===== src/rtl/store_narrower_pkg.sv =====
// Shared encodings and helpers for the byte-serial store narrower.
// The sign-extension checker is also meant to be reused on the load side.
package store_narrower_pkg;

    localparam logic [1:0] SZ_BYTE = 2'b00;
    localparam logic [1:0] SZ_HALF = 2'b01;
    localparam logic [1:0] SZ_WORD = 2'b10;
    localparam logic [1:0] SZ_ILL  = 2'b11;

    typedef enum logic [1:0] {
        ST_IDLE = 2'd0,
        ST_SEND = 2'd1,
        ST_FIN  = 2'd2,
        ST_ERR  = 2'd3
    } state_t;

    function automatic logic [2:0] beat_count(input logic [1:0] size);
        case (size)
            SZ_BYTE: beat_count = 3'd1;
            SZ_HALF: beat_count = 3'd2;
            default: beat_count = 3'd4;
        endcase
    endfunction

    // Illegal size or a start address that is not naturally aligned.
    function automatic logic req_illegal(input logic [1:0] size, input logic [1:0] addr_lo);
        case (size)
            SZ_BYTE: req_illegal = 1'b0;
            SZ_HALF: req_illegal = addr_lo[0];
            SZ_WORD: req_illegal = (addr_lo != 2'b00);
            default: req_illegal = 1'b1;
        endcase
    endfunction

endpackage


===== src/rtl/store_narrower_narrow_check.sv =====
// Combinational inverse of the sign extender: flags values whose narrowed
// field would not sign-extend back to the full 32-bit register value.
module store_narrower_narrow_check
    import store_narrower_pkg::*;
(
    input  logic [31:0] i_data,
    input  logic [1:0]  i_size,
    output logic        o_ovf
);

    always_comb begin
        o_ovf = 1'b0;
        case (i_size)
            SZ_BYTE: o_ovf = (i_data[31:8]  != {24{i_data[7]}});
            SZ_HALF: o_ovf = (i_data[31:16] != {16{i_data[15]}});
            default: o_ovf = 1'b0;
        endcase
    end

endmodule


===== src/rtl/store_narrower.sv =====
// Narrows a register value to byte/half/word and writes it out as serial
// little-endian 8-bit beats on a byte-wide memory port.
module store_narrower
    import store_narrower_pkg::*;
#(
    parameter int ADDR_W = 32
) (
    input  logic              clk,
    input  logic              rst_n,
    input  logic              req_valid,
    output logic              req_ready,
    input  logic [ADDR_W-1:0] req_addr,
    input  logic [31:0]       req_data,
    input  logic [1:0]        req_size,
    output logic              mem_we,
    output logic [ADDR_W-1:0] mem_addr,
    output logic [7:0]        mem_wdata,
    input  logic              mem_ack,
    output logic              done,
    output logic              err,
    output logic              trunc_ovf,
    output logic              busy
);

    state_t            r_state;
    state_t            w_next;
    logic [ADDR_W-1:0] r_addr;
    logic [31:0]       r_data;
    logic [1:0]        r_k;
    logic [1:0]        r_last;
    logic              r_ovf;
    logic              r_done;
    logic              r_err;
    logic              r_trunc;
    logic              w_accept;
    logic              w_ovf;
    logic [2:0]        w_n;

    store_narrower_narrow_check u_check (
        .i_data (req_data),
        .i_size (req_size),
        .o_ovf  (w_ovf)
    );

    assign w_accept = req_valid && (r_state == ST_IDLE);
    assign w_n      = beat_count(req_size);

    always_comb begin
        w_next = r_state;
        case (r_state)
            ST_IDLE: if (w_accept)
                         w_next = req_illegal(req_size, req_addr[1:0]) ? ST_ERR : ST_SEND;
            ST_SEND: if (mem_ack && (r_k == r_last))
                         w_next = ST_FIN;
            ST_FIN:  w_next = ST_IDLE;
            ST_ERR:  w_next = ST_IDLE;
            default: w_next = ST_IDLE;
        endcase
    end

    always_ff @(posedge clk or negedge rst_n) begin
        if (!rst_n) begin
            r_state <= ST_IDLE;
            r_addr  <= '0;
            r_data  <= '0;
            r_k     <= '0;
            r_last  <= '0;
            r_ovf   <= 1'b0;
            r_done  <= 1'b0;
            r_err   <= 1'b0;
            r_trunc <= 1'b0;
        end else begin
            r_state <= w_next;
            r_done  <= (w_next == ST_FIN);
            r_err   <= (w_next == ST_ERR);
            r_trunc <= (w_next == ST_FIN) ? r_ovf : 1'b0;
            if (w_accept) begin
                r_addr <= req_addr;
                r_data <= req_data;
                r_last <= w_n[1:0] - 2'd1;
                r_k    <= 2'd0;
                r_ovf  <= w_ovf;
            end else if ((r_state == ST_SEND) && mem_ack && (r_k != r_last)) begin
                r_k <= r_k + 2'd1;
            end
        end
    end

    // Beat outputs decode only registered state, so they hold through wait states.
    always_comb begin
        mem_wdata = r_data[7:0];
        case (r_k)
            2'd0: mem_wdata = r_data[7:0];
            2'd1: mem_wdata = r_data[15:8];
            2'd2: mem_wdata = r_data[23:16];
            2'd3: mem_wdata = r_data[31:24];
            default: mem_wdata = r_data[7:0];
        endcase
    end

    assign mem_addr  = r_addr + ADDR_W'(r_k);
    assign mem_we    = (r_state == ST_SEND);
    assign req_ready = (r_state == ST_IDLE);
    assign busy      = (r_state != ST_IDLE);
    assign done      = r_done;
    assign err       = r_err;
    assign trunc_ovf = r_trunc;

endmodule


===== config.mk =====
export PLATFORM = ihp-sg13g2
export DESIGN_NAME = store_narrower
export DESIGN_NICKNAME = d
export VERILOG_FILES = /design/src/rtl/store_narrower_pkg.sv /design/src/rtl/store_narrower_narrow_check.sv /design/src/rtl/store_narrower.sv
export SDC_FILE = /design/constraint.sdc
export NUM_CORES = 1
export LEC_CHECK = 0
export BUFFER_PORTS_ARGS = -buffer_cell sg13g2_buf_1
export CAP_MARGIN = 20
export CORE_MARGIN = 17
export CORE_UTILIZATION = 39
export CTS_CLUSTER_DIAMETER = 150
export DETAILED_ROUTE_END_ITERATION = 10
export SYNTH_ARGS = -nofsm -noshare
export SYNTH_HDL_FRONTEND = slang
export SYNTH_SLANG_ARGS = --single-unit

===== constraint.sdc =====
create_clock -name clk -period 2.4 [get_ports clk]
set_input_delay 0.48 -clock clk [delete_from_list [all_inputs] [get_ports clk]]
set_output_delay 0.48 -clock clk [all_outputs]
set_load 0.05 [all_outputs]

After elaboration in Yosys (flattened, before gate mapping)

Index checks and enable logic that the tools add are counted.

Word-level logic and storage cells: 50
Bits of input ports: 70
Bits in registers: 74
Output and inout port bits: 46

Reduce and logical (&&, ||, !) cells: 11
Eq/ne operators: 14
Muxes and demuxes: 13
Add/sub/neg operators: 3

Operators with widths:

| cell                | number |
|---|---|
| $add 32x2->32       | 1 |
| $pmux 8 s4          | 1 |
| $ne 24x24->1        | 1 |
| $ne 16x16->1        | 1 |
| $eq 2x2->1 const B  | 7 |
| $mux 2              | 5 |
| $eq 2x1->1 const B  | 3 |
| $logic_not 2->1     | 3 |
| $pmux 2 s3          | 1 |
| $reduce_bool 2->1   | 3 |
| $logic_and 1x1->1   | 4 |
| $pmux 2 s2          | 1 |
| $mux 1              | 3 |
| $pmux 1 s3          | 1 |
| $add 2x1->2 const B | 1 |
| $eq 2x2->1          | 1 |
| $ne 2x2->1          | 1 |
| $pmux 1 s2          | 1 |
| $reduce_or 2->1     | 1 |
| $sub 2x1->2 const B | 1 |

Depth between registers and ports, before layout

Gate-level depths: netlist of run 1.

Depth in word-level cells: 9
Mapped depth: 6

Hierarchy

From an unflattened synthesis of run 1, not the netlist that was laid out.

Cell total of the unflattened synthesis: 325
Area, all modules: 7047.1 um2

By module, submodules not included:

| module                      | cells each | sequential area each (um2) | area each (um2) | instances |
|---|---|---|---|---|
| store_narrower              | 303        | 3625.2                     | 6764.0          | 1 |
| store_narrower_narrow_check | 22         | 0.0                        | 283.0           | 1 |

Worst setup path after synthesis of run 1

Ideal clock, no wire load.

Path kind: reg-to-output
Start: reg r_addr[6]
End: out mem_addr[24]
Data arrival time: 1.365 ns
Path buffers: 0
Stages on the path, launching flop included: 6
Required time: 1.920 ns
Setup slack: 0.555 ns
Cell sequence: dfrbpq_1 and3_1 nand4_1 nor4_2 nand4_1 xnor2_1

Longest elaborated chain between the ends: 1

RTL lines:

| what                   | line                  | RTL |
|---|---|---|
| from (decl)            | store_narrower.sv:27  | `logic [ADDR_W-1:0] r_addr;` |
| from (signal assigned) | store_narrower.sv:78  | `r_addr <= req_addr;` |
| $add 32x2->32          | store_narrower.sv:101 | `assign mem_addr = r_addr + ADDR_W'(r_k);` |
| to (decl)              | store_narrower.sv:16  | `output logic [ADDR_W-1:0] mem_addr,` |

Every way passes these cells.

Worst setup path after layout of run 1

Start: reg r_addr[8]
End: out mem_addr[21]

The elaborated chain is that of the path after synthesis.

==> flow_metrics.tcl, run 1 <==
set metrics [dict create \
    run_status "finished, violations left" \
    violations "fanout limit" \
    wl_metal4_um 23 \
    wl_per_cell_um 29.9 \
    fmax_mhz 453 \
    multi_input_area_um2 2960 \
    startpoint_type "flip-flop" \
    holdPathStages 1 \
    critPathLaunch "r_addr[8]$_DFFE_PN0P_" \
    endpoint_kind "output port" \
    ir_drop_v 0.0190 \
    path_class "flip-flop to output port" \
    htreeDepth 4 \
    p_seq_share_pct 48.6 \
    drv_fanout 1 \
    grt_pass1_wl_um 20400 \
    final_common_cell "buf_1" \
    vias 2698 \
    floorplan.initialDensity_pct 40.0 \
    worstPathArrival_ns 1.73 \
    combPwrFrac_pct 36.7 \
    finalSetupTns_ns 0 \
    yosysWarnings 1 \
    dpl.hpwl_um 11000 \
    netSwitchingFraction_pct 33.4 \
    setup_violations 0 \
    synth_area_leader_cell "dfrbpq_1" \
    clock-sinks 74 \
    routed_via_density 5.94 \
    r2r_setup_slack_ns 1.08 \
    wirelength_um 13600 \
    final-max-slew-violation-count 0 \
    grt_antenna_before_repair 0 \
    syn2layout_area_growth_pct 20.9 \
    metal2Wirelength_um 6890 \
    place_congestion 0.529 \
    grt_max_degree 17 \
    dp_slack_ns 0.368 \
    dieArea_um2 27300 \
    holdBufCountCts 0 \
    critPathMaxFanout 7 \
    clk_path_buf_depth 2 \
    nFillCells 959 \
    critPathRequiredTime_ns 1.92 \
    dp.cells 427 \
    synthCells 298 \
    fin_nets 520 \
    fin_cells 454 \
    max_cap_viol_count 0 \
    hp-start "r_ovf$_DFFE_PN0P_" \
    hold_violations 0 \
    rr_startpoint "r_state[0]$_DFF_PN0_" \
    final_cell_area_um2 8110 \
    synth_area_um2 6710 \
    first_iter_violations 123 \
    portBuffers 115 \
    grt_overflow_total 0 \
    die_x_um 165 \
    cts_tree "done" \
    antennaDiodeCount 0 \
    drtPass1Iterations 4 \
    synth_seq_cells 74 \
    rsz0062_at_grt "no" \
    rr_worst_depth 5 \
    ys_top_cells_by_area "dfrbpq_1 (54%), mux2_1 (17%), xnor2_1 (5.8%)" \
    die_height_um 165 \
    coreArea_um2 16800 \
    ant_nets 0 \
    synth_top_area_share_pct 54.0 \
    metal3WireLength_um 6660 \
    final_cell_mix "buf_1 (142), dfrbpq_1 (74), mux2_1 (64)" \
    drive_gt1_share_pct 5.29 \
    grt_use_total_pct 6.88 \
    synth_cell_types 28 \
    pwr_density_cell_nw_per_um2 710 \
    synth_nets 368 \
    root_buffer "buf_4" \
    fin_ws_ns 0.194 \
    hold_slack_ns 0.270 \
    regArea_um2 3630 \
    taps 0 \
    seq_area_frac_synth_pct 54.0 \
    skew_ns 0.00294 \
    cts_buffers 17 \
    post-route-period-util_pct 91.9 \
    row_count 34 \
    post-route-min-period_ns 2.21 \
    slew_headroom_pct 81.9 \
    drc 0 \
    intPower_mw 3.84 \
    p_leak_nw 590 \
    clkTransAtPathRegs_ns 0.03 \
    num_io_pins 116 \
    grt_pass1_vias 3017 \
    place_area_um2 7640 \
    switching_power_mw 1.92 \
    min_path_type "flip-flop to flip-flop" \
    pwr-share-clk_pct 14.7 \
    clk_latency_ns 0.33 \
    avgSynthCellArea_um2 22.5 \
    worstMarginPinSlew_ns 0.453 \
]
-- stage by stage --
step,util [%],total power [mW]
after CTS,48.1,5.82
final,48.4,5.76
after floorplan,-,4.42
after global routing,48.4,6.04
after detailed placement,45.5,4.96
after global placement,45.5,4.92
-- final cells by class --
cell class | count | area share (%)
clock buffers | 17 | 4.83
multi-input cells | 206 | 36.5
clock inverters | 6 | 0.403
flip-flops and latches | 74 | 44.7
inverters | 6 | 0.403
repair buffers | 145 | 13.2
-- Yosys cell counts --
library cell / instances
nor4_2: 1
and2_1: 5
and4_1: 2
buf_8: 1
dfrbpq_1: 74
nand2_1: 16
a21oi_1: 2
mux2_2: 1
o21ai_1: 3
mux4_1: 8
or2_1: 3
xor2_1: 10
xnor2_1: 27
nor3_1: 6
or3_1: 1
nor4_1: 8
or4_1: 1
mux2_1: 64
a21oi_2: 1
a21o_1: 2
inv_1: 6
nand3_1: 8
buf_1: 11
nand4_1: 17
nor2b_1: 2
and3_1: 5
nand2b_1: 1
nor2_1: 12
-- repair_timing --
| item | 4_1_cts | 5_1_grt |
|---|---|---|
| setup buffers | 0 | 4 |
| gates resized for setup | 0 | 1 |
| setup endpoints to repair | 0 | 11 |
-- routing by layer --
metal   vias to the layer above  GRT usage (%)  share of wire, %
Metal3                        8           12.2                49
Metal5                        -              0                 0
Metal2                     1237           15.6                51
Metal4                        0              0              0.17
Metal1                     1453              -                 -
-- power groups by stage --
stage	clock (mW)	combinational, mW	sequential (mW)
finish	0.846	2.11	2.80
global route	0.916	2.26	2.86
CTS	0.862	2.15	2.81
detailed placement	0	2.14	2.82
global placement	0	2.12	2.80
floorplan	0	1.69	2.73
-- sequential cells by signal, summed over array words and instances (netlist names) --
| signal | flops |
|---|---|
| r_last | 2 |
| r_k | 2 |
| r_state | 2 |
| r_ovf | 1 |
| err | 1 |
| r_addr | 32 |
| done | 1 |
| r_data | 32 |
| trunc_ovf | 1 |
-- logic make-up after synthesis --
| group | after synthesis | synth area share, % |
|---|---|---|
| buffers and inverters | 18 | 2.03 |
| AO/OA/AOI/OAI | 8 | 1.27 |
| AND/OR/NAND/NOR | 88 | 12.6 |
| flip-flops | 74 | 54.0 |
| XOR/XNOR | 37 | 8.00 |
| multiplexers | 73 | 22.1 |
-- critical path, stage by stage (launching register included) --
cell	delay, ns
dfrbpq_1	0.22
and3_1	0.16
nand4_1	0.16
buf_1	0.12
nor4_2	0.10
buf_4	0.15
buf_1	0.09
nand3_1	0.10
xnor2_1	0.08
buf_1	0.22
-- final timing paths --
check / endpoint
min: trunc_ovf$_DFF_PN0_
max reg2reg: r_addr[21]$_DFFE_PN0P_
min in group asynchronous: r_addr[29]$_DFFE_PN0P_
max: mem_addr[21]
min reg2reg: trunc_ovf$_DFF_PN0_
max in group asynchronous: r_data[13]$_DFFE_PN0P_
Note: power is estimated with default switching activity, not from simulation.
==> run 2, diff against run 1 <==
--- a/config.mk
+++ b/config.mk
@@ -11,6 +11,7 @@
 export CORE_UTILIZATION = 39
 export CTS_CLUSTER_DIAMETER = 150
 export DETAILED_ROUTE_END_ITERATION = 10
+export PLACE_DENSITY_LB_ADDON = 0.3
 export SYNTH_ARGS = -nofsm -noshare
 export SYNTH_HDL_FRONTEND = slang
 export SYNTH_SLANG_ARGS = --single-unit
==> run 2 against run 1 <==
Net effect: the run still ends with fanout limit unresolved; clock skew rose by 0.0024 ns; via count rose by 0.44%; global-route usage rose by 0.059 points; total power rose by 0.21%; wire length fell by 0.96%; critical path depth fell by 2; worst hold slack improved by 0.012 ns; sequential cell count did not move; sequential share of layout area fell by 0.17 points; design area rose by 0.38%; first-iteration DRC count fell by 15%; critical path type unchanged; largest power group unchanged.
==> flow_metrics.tcl, run 2 (synthesis results as in run 1) <==
set metrics [dict create \
    run_status "finished, violations left" \
    violations "fanout limit" \
    antennaDiodeCount 0 \
    wl_metal4_um 97 \
    reg_top3 "r_addr (32), r_data (32)" \
    grt_pass1_wl_um 20800 \
    row_count 34 \
    fin_util_pct 48.5 \
    grt_use_total_pct 6.94 \
    p_leak_nw 584 \
    dieArea_um2 27300 \
    ir_drop_v 0.00340 \
    hold_slack_ns 0.282 \
    hold_violations 0 \
    cts_tree "done" \
    grt_pass1_vias 3058 \
    wirelength_um 13500 \
    dp_slack_ns 0.350 \
    drtPass1Iterations 4 \
    die_x_um 165 \
    final-max-slew-violation-count 0 \
    clock-sinks 74 \
    grt_use_metal4_pct 0 \
    dpl.hpwl_um 10900 \
    clkTransAtPathRegs_ns 0.03 \
    clk_latency_ns 0.33 \
    setup_violations 0 \
    slew_headroom_pct 82.3 \
    path_class "flip-flop to output port" \
    max_cap_viol_count 0 \
    post-route-period-util_pct 91.9 \
    startpoint_type "flip-flop" \
    drv_fanout 1 \
    finalSetupTns_ns 0 \
    critPathRequiredTime_ns 1.92 \
    cts_buffers 17 \
    fmax_mhz 453 \
    grtUsagemetal3_pct 12.3 \
    taps 0 \
    skew_ns 0.00534 \
    top_usage_layer "Metal2" \
    metal2Wirelength_um 6540 \
    use_metal2_pct 15.7 \
    final_common_cell "buf_1" \
    coreArea_um2 16800 \
    fin_ws_ns 0.195 \
    floorplan.initialDensity_pct 40.0 \
    grt_max_degree 17 \
    min_path_type "flip-flop to flip-flop" \
    htreeDepth 4 \
    wl_per_cell_um 29.6 \
    drive_gt1_share_pct 5.93 \
    vias 2710 \
    drc 0 \
    root_buffer "buf_4" \
    ant_nets 0 \
    rsz0062_at_grt "no" \
    endpoint_kind "output port" \
    place_congestion 0.566 \
    worstMarginPinSlew_ns 0.445 \
    p_total_mw 5.77 \
    metal3WireLength_um 6810 \
    clk_path_buf_depth 2 \
    fin_nets 521 \
    num_io_pins 116 \
    syn2layout_area_growth_pct 21.3 \
    first_iter_violations 105 \
    portBuffers 115 \
    worstPathArrival_ns 1.73 \
    post-route-min-period_ns 2.21 \
    grt_antenna_before_repair 0 \
    critPathMaxFanout 5 \
    die_height_um 165 \
    routed_via_density 5.96 \
    final_cell_mix "buf_1 (140), dfrbpq_1 (74), mux2_1 (64)" \
    grt_overflow_total 0 \
    pwr_density_cell_nw_per_um2 709 \
]
## run 2: final cells by class
cell class	instances	area (µm²)
clock buffers	17	392
clock inverters	6	32.7
fillers	976	8630
inverters	6	32.7
multi-input cells	206	2960
flip-flops and latches	74	3630
repair buffers	146	1100
## run 2: routing by layer
metal   share of wire (%)  vias up
Metal1                  -     1457
Metal4               0.72        4
Metal2                 49     1224
Metal3                 51       25
Metal5             0.0074        -
## run 2: worst paths after layout
check	endpoint	slack, ns	depth (start not counted)	startpoint
max	mem_addr[31]	0.19	7	r_addr[8]$_DFFE_PN0P_
min	trunc_ovf$_DFF_PN0_	0.28	1	r_ovf$_DFFE_PN0P_
max reg2reg	r_data[14]$_DFFE_PN0P_	1.13	6	r_state[0]$_DFF_PN0_
min reg2reg	trunc_ovf$_DFF_PN0_	0.28	1	r_ovf$_DFFE_PN0P_
max in group asynchronous	r_addr[12]$_DFFE_PN0P_	1.34	4	rst_n
min in group asynchronous	r_data[31]$_DFFE_PN0P_	0.60	2	rst_n
## run 2: through the flow
step	instance area [µm²]	std cells
after floorplan	6710	298
after global placement	7670	430
after detailed placement	7670	430
after CTS	8100	453
after global routing	8140	455
final	8140	455
## run 2: repair_timing
item | 4_1_cts | 5_1_grt
pin swaps | 1 | 2
setup buffers | 0 | 2
hold buffers | 0 | 0
setup endpoints to repair | 1 | 13
resized for setup | 0 | 2
## run 2: worst max-delay path, stage by stage (launching register included)
cell and delay (ns):
dfrbpq_1 0.22, and3_1 0.16, nand4_1 0.12, buf_2 0.11, or4_1 0.28, nor3_1 0.15
xor2_1 0.13, buf_1 0.22
## run 2: power by group
group / switching [mW] / internal (mW)
registers: 0.312 / 2.49
clock network: 0.335 / 0.509
logic: 1.27 / 0.851
==> run 3, diff against run 2 <==
--- a/config.mk
+++ b/config.mk
@@ -7,8 +7,9 @@
 export LEC_CHECK = 0
 export BUFFER_PORTS_ARGS = -buffer_cell sg13g2_buf_1
 export CAP_MARGIN = 20
+export CORE_ASPECT_RATIO = 0.5
 export CORE_MARGIN = 17
-export CORE_UTILIZATION = 39
+export CORE_UTILIZATION = 57
 export CTS_CLUSTER_DIAMETER = 150
 export DETAILED_ROUTE_END_ITERATION = 10
 export PLACE_DENSITY_LB_ADDON = 0.3
==> run 3 against run 2 <==
Net effect: the run still ends with fanout limit unresolved; non-clock buffer count shrank 2; sequential power is essentially flat; core utilization grew 28 points; die area shrank 24%; via count grew 5.4%; worst hold slack lost 0.014 ns; combinational power is essentially flat; sequential share of layout area shrank 1.6 points; global-route usage grew 2.3 points; largest cell class unchanged.
==> flow_metrics.tcl, run 3 (synthesis results as in run 1) <==
set metrics [dict create \
    hold_end "trunc_ovf$_DFF_PN0_" \
    hold_slack_ns 0.268 \
    floorplan.initialDensity_pct 61.0 \
    first_iter_violations 129 \
    dp_slack_ns 0.346 \
    clock-sinks 74 \
    routed_via_density 6.31 \
    skew_ns 0.00314 \
    critPathMaxFanout 7 \
    dpl.hpwl_um 10900 \
    r2r_setup_slack_ns 1.05 \
    clk_latency_ns 0.29 \
    die_height_um 111 \
    switching_power_mw 2.04 \
    ant_nets 0 \
    p_leak_nw 228 \
    drive_gt1_share_pct 5.30 \
    cp_slowest_cell "nor4_1" \
    clk_path_buf_depth 2 \
    setup_violations 0 \
    cts_buffers 17 \
    drc 0 \
    wirelength_um 13900 \
    place_area_um2 7640 \
    fin_nets 519 \
    portBuffers 115 \
    row_count 19 \
    post-route-min-period_ns 2.26 \
    ir_drop_v 0.00933 \
    slew_headroom_pct 81.3 \
    reg_top3 "r_addr (32), r_data (32)" \
    clkTransAtPathRegs_ns 0.03 \
    cts_resized 0 \
    drtPass1Iterations 4 \
    endpoint_kind "output port" \
    hold_violations 0 \
    fin_cells 453 \
    intPower_mw 4.33 \
    grt_max_degree 17 \
    post-route-period-util_pct 94.2 \
    final-max-slew-violation-count 0 \
    netSwitchingFraction_pct 32.0 \
    vias 2857 \
    final_cell_area_um2 8440 \
    holdPathStages 1 \
    num_io_pins 116 \
    use_metal2_pct 24.5 \
    grt_use_metal4_pct 0.243 \
    top_usage_layer "Metal2" \
    fin_ws_ns 0.140 \
    path_class "flip-flop to output port" \
    worstReg2RegEnd "r_k[1]$_DFFE_PN0P_" \
    grtUsagemetal3_pct 13.7 \
    root_buffer "buf_8" \
    coreArea_um2 11000 \
    finalSetupTns_ns 0 \
    syn2layout_area_growth_pct 25.8 \
    drv_fanout 1 \
    grt_antenna_before_repair 0 \
    rr_worst_depth 7 \
    htreeDepth 4 \
    dp.cells 427 \
    p_total_mw 6.37 \
    nFillCells 430 \
    dieArea_um2 20800 \
    fmax_mhz 442 \
    combPwrFrac_pct 33.6 \
    fin_util_pct 76.8 \
    taps 0 \
    hp-start "r_ovf$_DFFE_PN0P_" \
    grt_pass1_wl_um 21600 \
    cts_tree "done" \
    critPathRequiredTime_ns 1.92 \
    place_congestion 0.581 \
    run_status "finished, violations left" \
    violations "fanout limit" \
    rr_startpoint "r_k[0]$_DFFE_PN0P_" \
    cp_cell_sequence "and3_1, nand2_1, nor4_1, nand4_1, xnor2_1, buf_1" \
    rsz0062_at_grt "no" \
    pwr-share-clk_pct 22.2 \
    grt_pass1_vias 3013 \
    antennaDiodeCount 0 \
    max_cap_viol_count 0 \
    startpoint_type "flip-flop" \
    worstMarginPinSlew_ns 0.469 \
    wl_per_cell_um 30.8 \
    worstPathArrival_ns 1.78 \
    max_stage_delay_ns 0.43 \
    final_cell_mix "buf_1 (140), dfrbpq_1 (74), mux2_1 (64)" \
    die_x_um 187 \
    grt_use_total_pct 9.24 \
    grt_overflow_total 0 \
    p_seq_share_pct 44.2 \
    final_common_cell "buf_1" \
    min_path_type "flip-flop to flip-flop" \
    pwr_density_cell_nw_per_um2 755 \
]
run 3: cell types whose count changed in the layout (fill, tap and decap cells not counted):
| cell | delta |
|---|---|
| nor4_1 | +1 |
| buf_4 | -1 |
| nor4_2 | -1 |
| buf_8 | -17 |
| buf_16 | +16 |
run 3: worst max-delay path: cells and delay by family, from the launching register on:
kind | cells | cell delay [ns]
and+or+nand+nor | 4 | 0.91
xor gates and xnor gates | 1 | 0.10
DFF | 1 | 0.26
buffers and inverters | 1 | 0.22
run 3: repair_timing:
| item | in CTS | in global routing |
|---|---|---|
| hold buffers | 0 | 0 |
| setup endpoints to repair | 0 | 5 |
| setup buffers | 0 | 3 |
run 3: cell type report:
| cell class | count | area, µm² | share of cell area (%) |
|---|---|---|---|
| Sequential cell | 74 | 3630 | 42.9 |
| Timing Repair Buffer | 144 | 1050 | 12.5 |
| Multi-Input combinational cell | 206 | 2950 | 35.0 |
| Clock inverter | 6 | 32.7 | 0.387 |
| Clock buffer | 17 | 749 | 8.87 |
| Inverter | 6 | 32.7 | 0.387 |
run 3: per-layer routing:
metal   up-vias  wire length [µm]
Metal3       51              5970
Metal2     1354              7650
Metal4        0               315
Metal5        -                 0
Metal1     1452                 -
run 3: power by group through the flow:
stage	clock (mW)	combinational, mW	sequential (mW)
2_1_floorplan	0	1.69	2.73
4_1_cts	1.43	2.17	2.82
3_5_place_dp	0	2.15	2.82
6_report	1.41	2.14	2.82
3_3_place_gp	0	2.11	2.78
5_1_grt	1.48	2.27	2.87
run 3: worst max-delay path by stage:
stage,depth (start not counted),end,slack [ns],from
5_1_grt,6,mem_addr[18],0.06,r_addr[6]$_DFFE_PN0P_
4_1_cts,6,mem_addr[27],0.003,r_addr[6]$_DFFE_PN0P_
3_5_place_dp,6,mem_addr[27],0.35,r_addr[6]$_DFFE_PN0P_
2_1_floorplan,5,mem_addr[24],0.55,r_addr[6]$_DFFE_PN0P_
3_3_place_gp,6,mem_addr[28],0.47,r_addr[6]$_DFFE_PN0P_
6_report,6,mem_addr[18],0.14,r_addr[6]$_DFFE_PN0P_
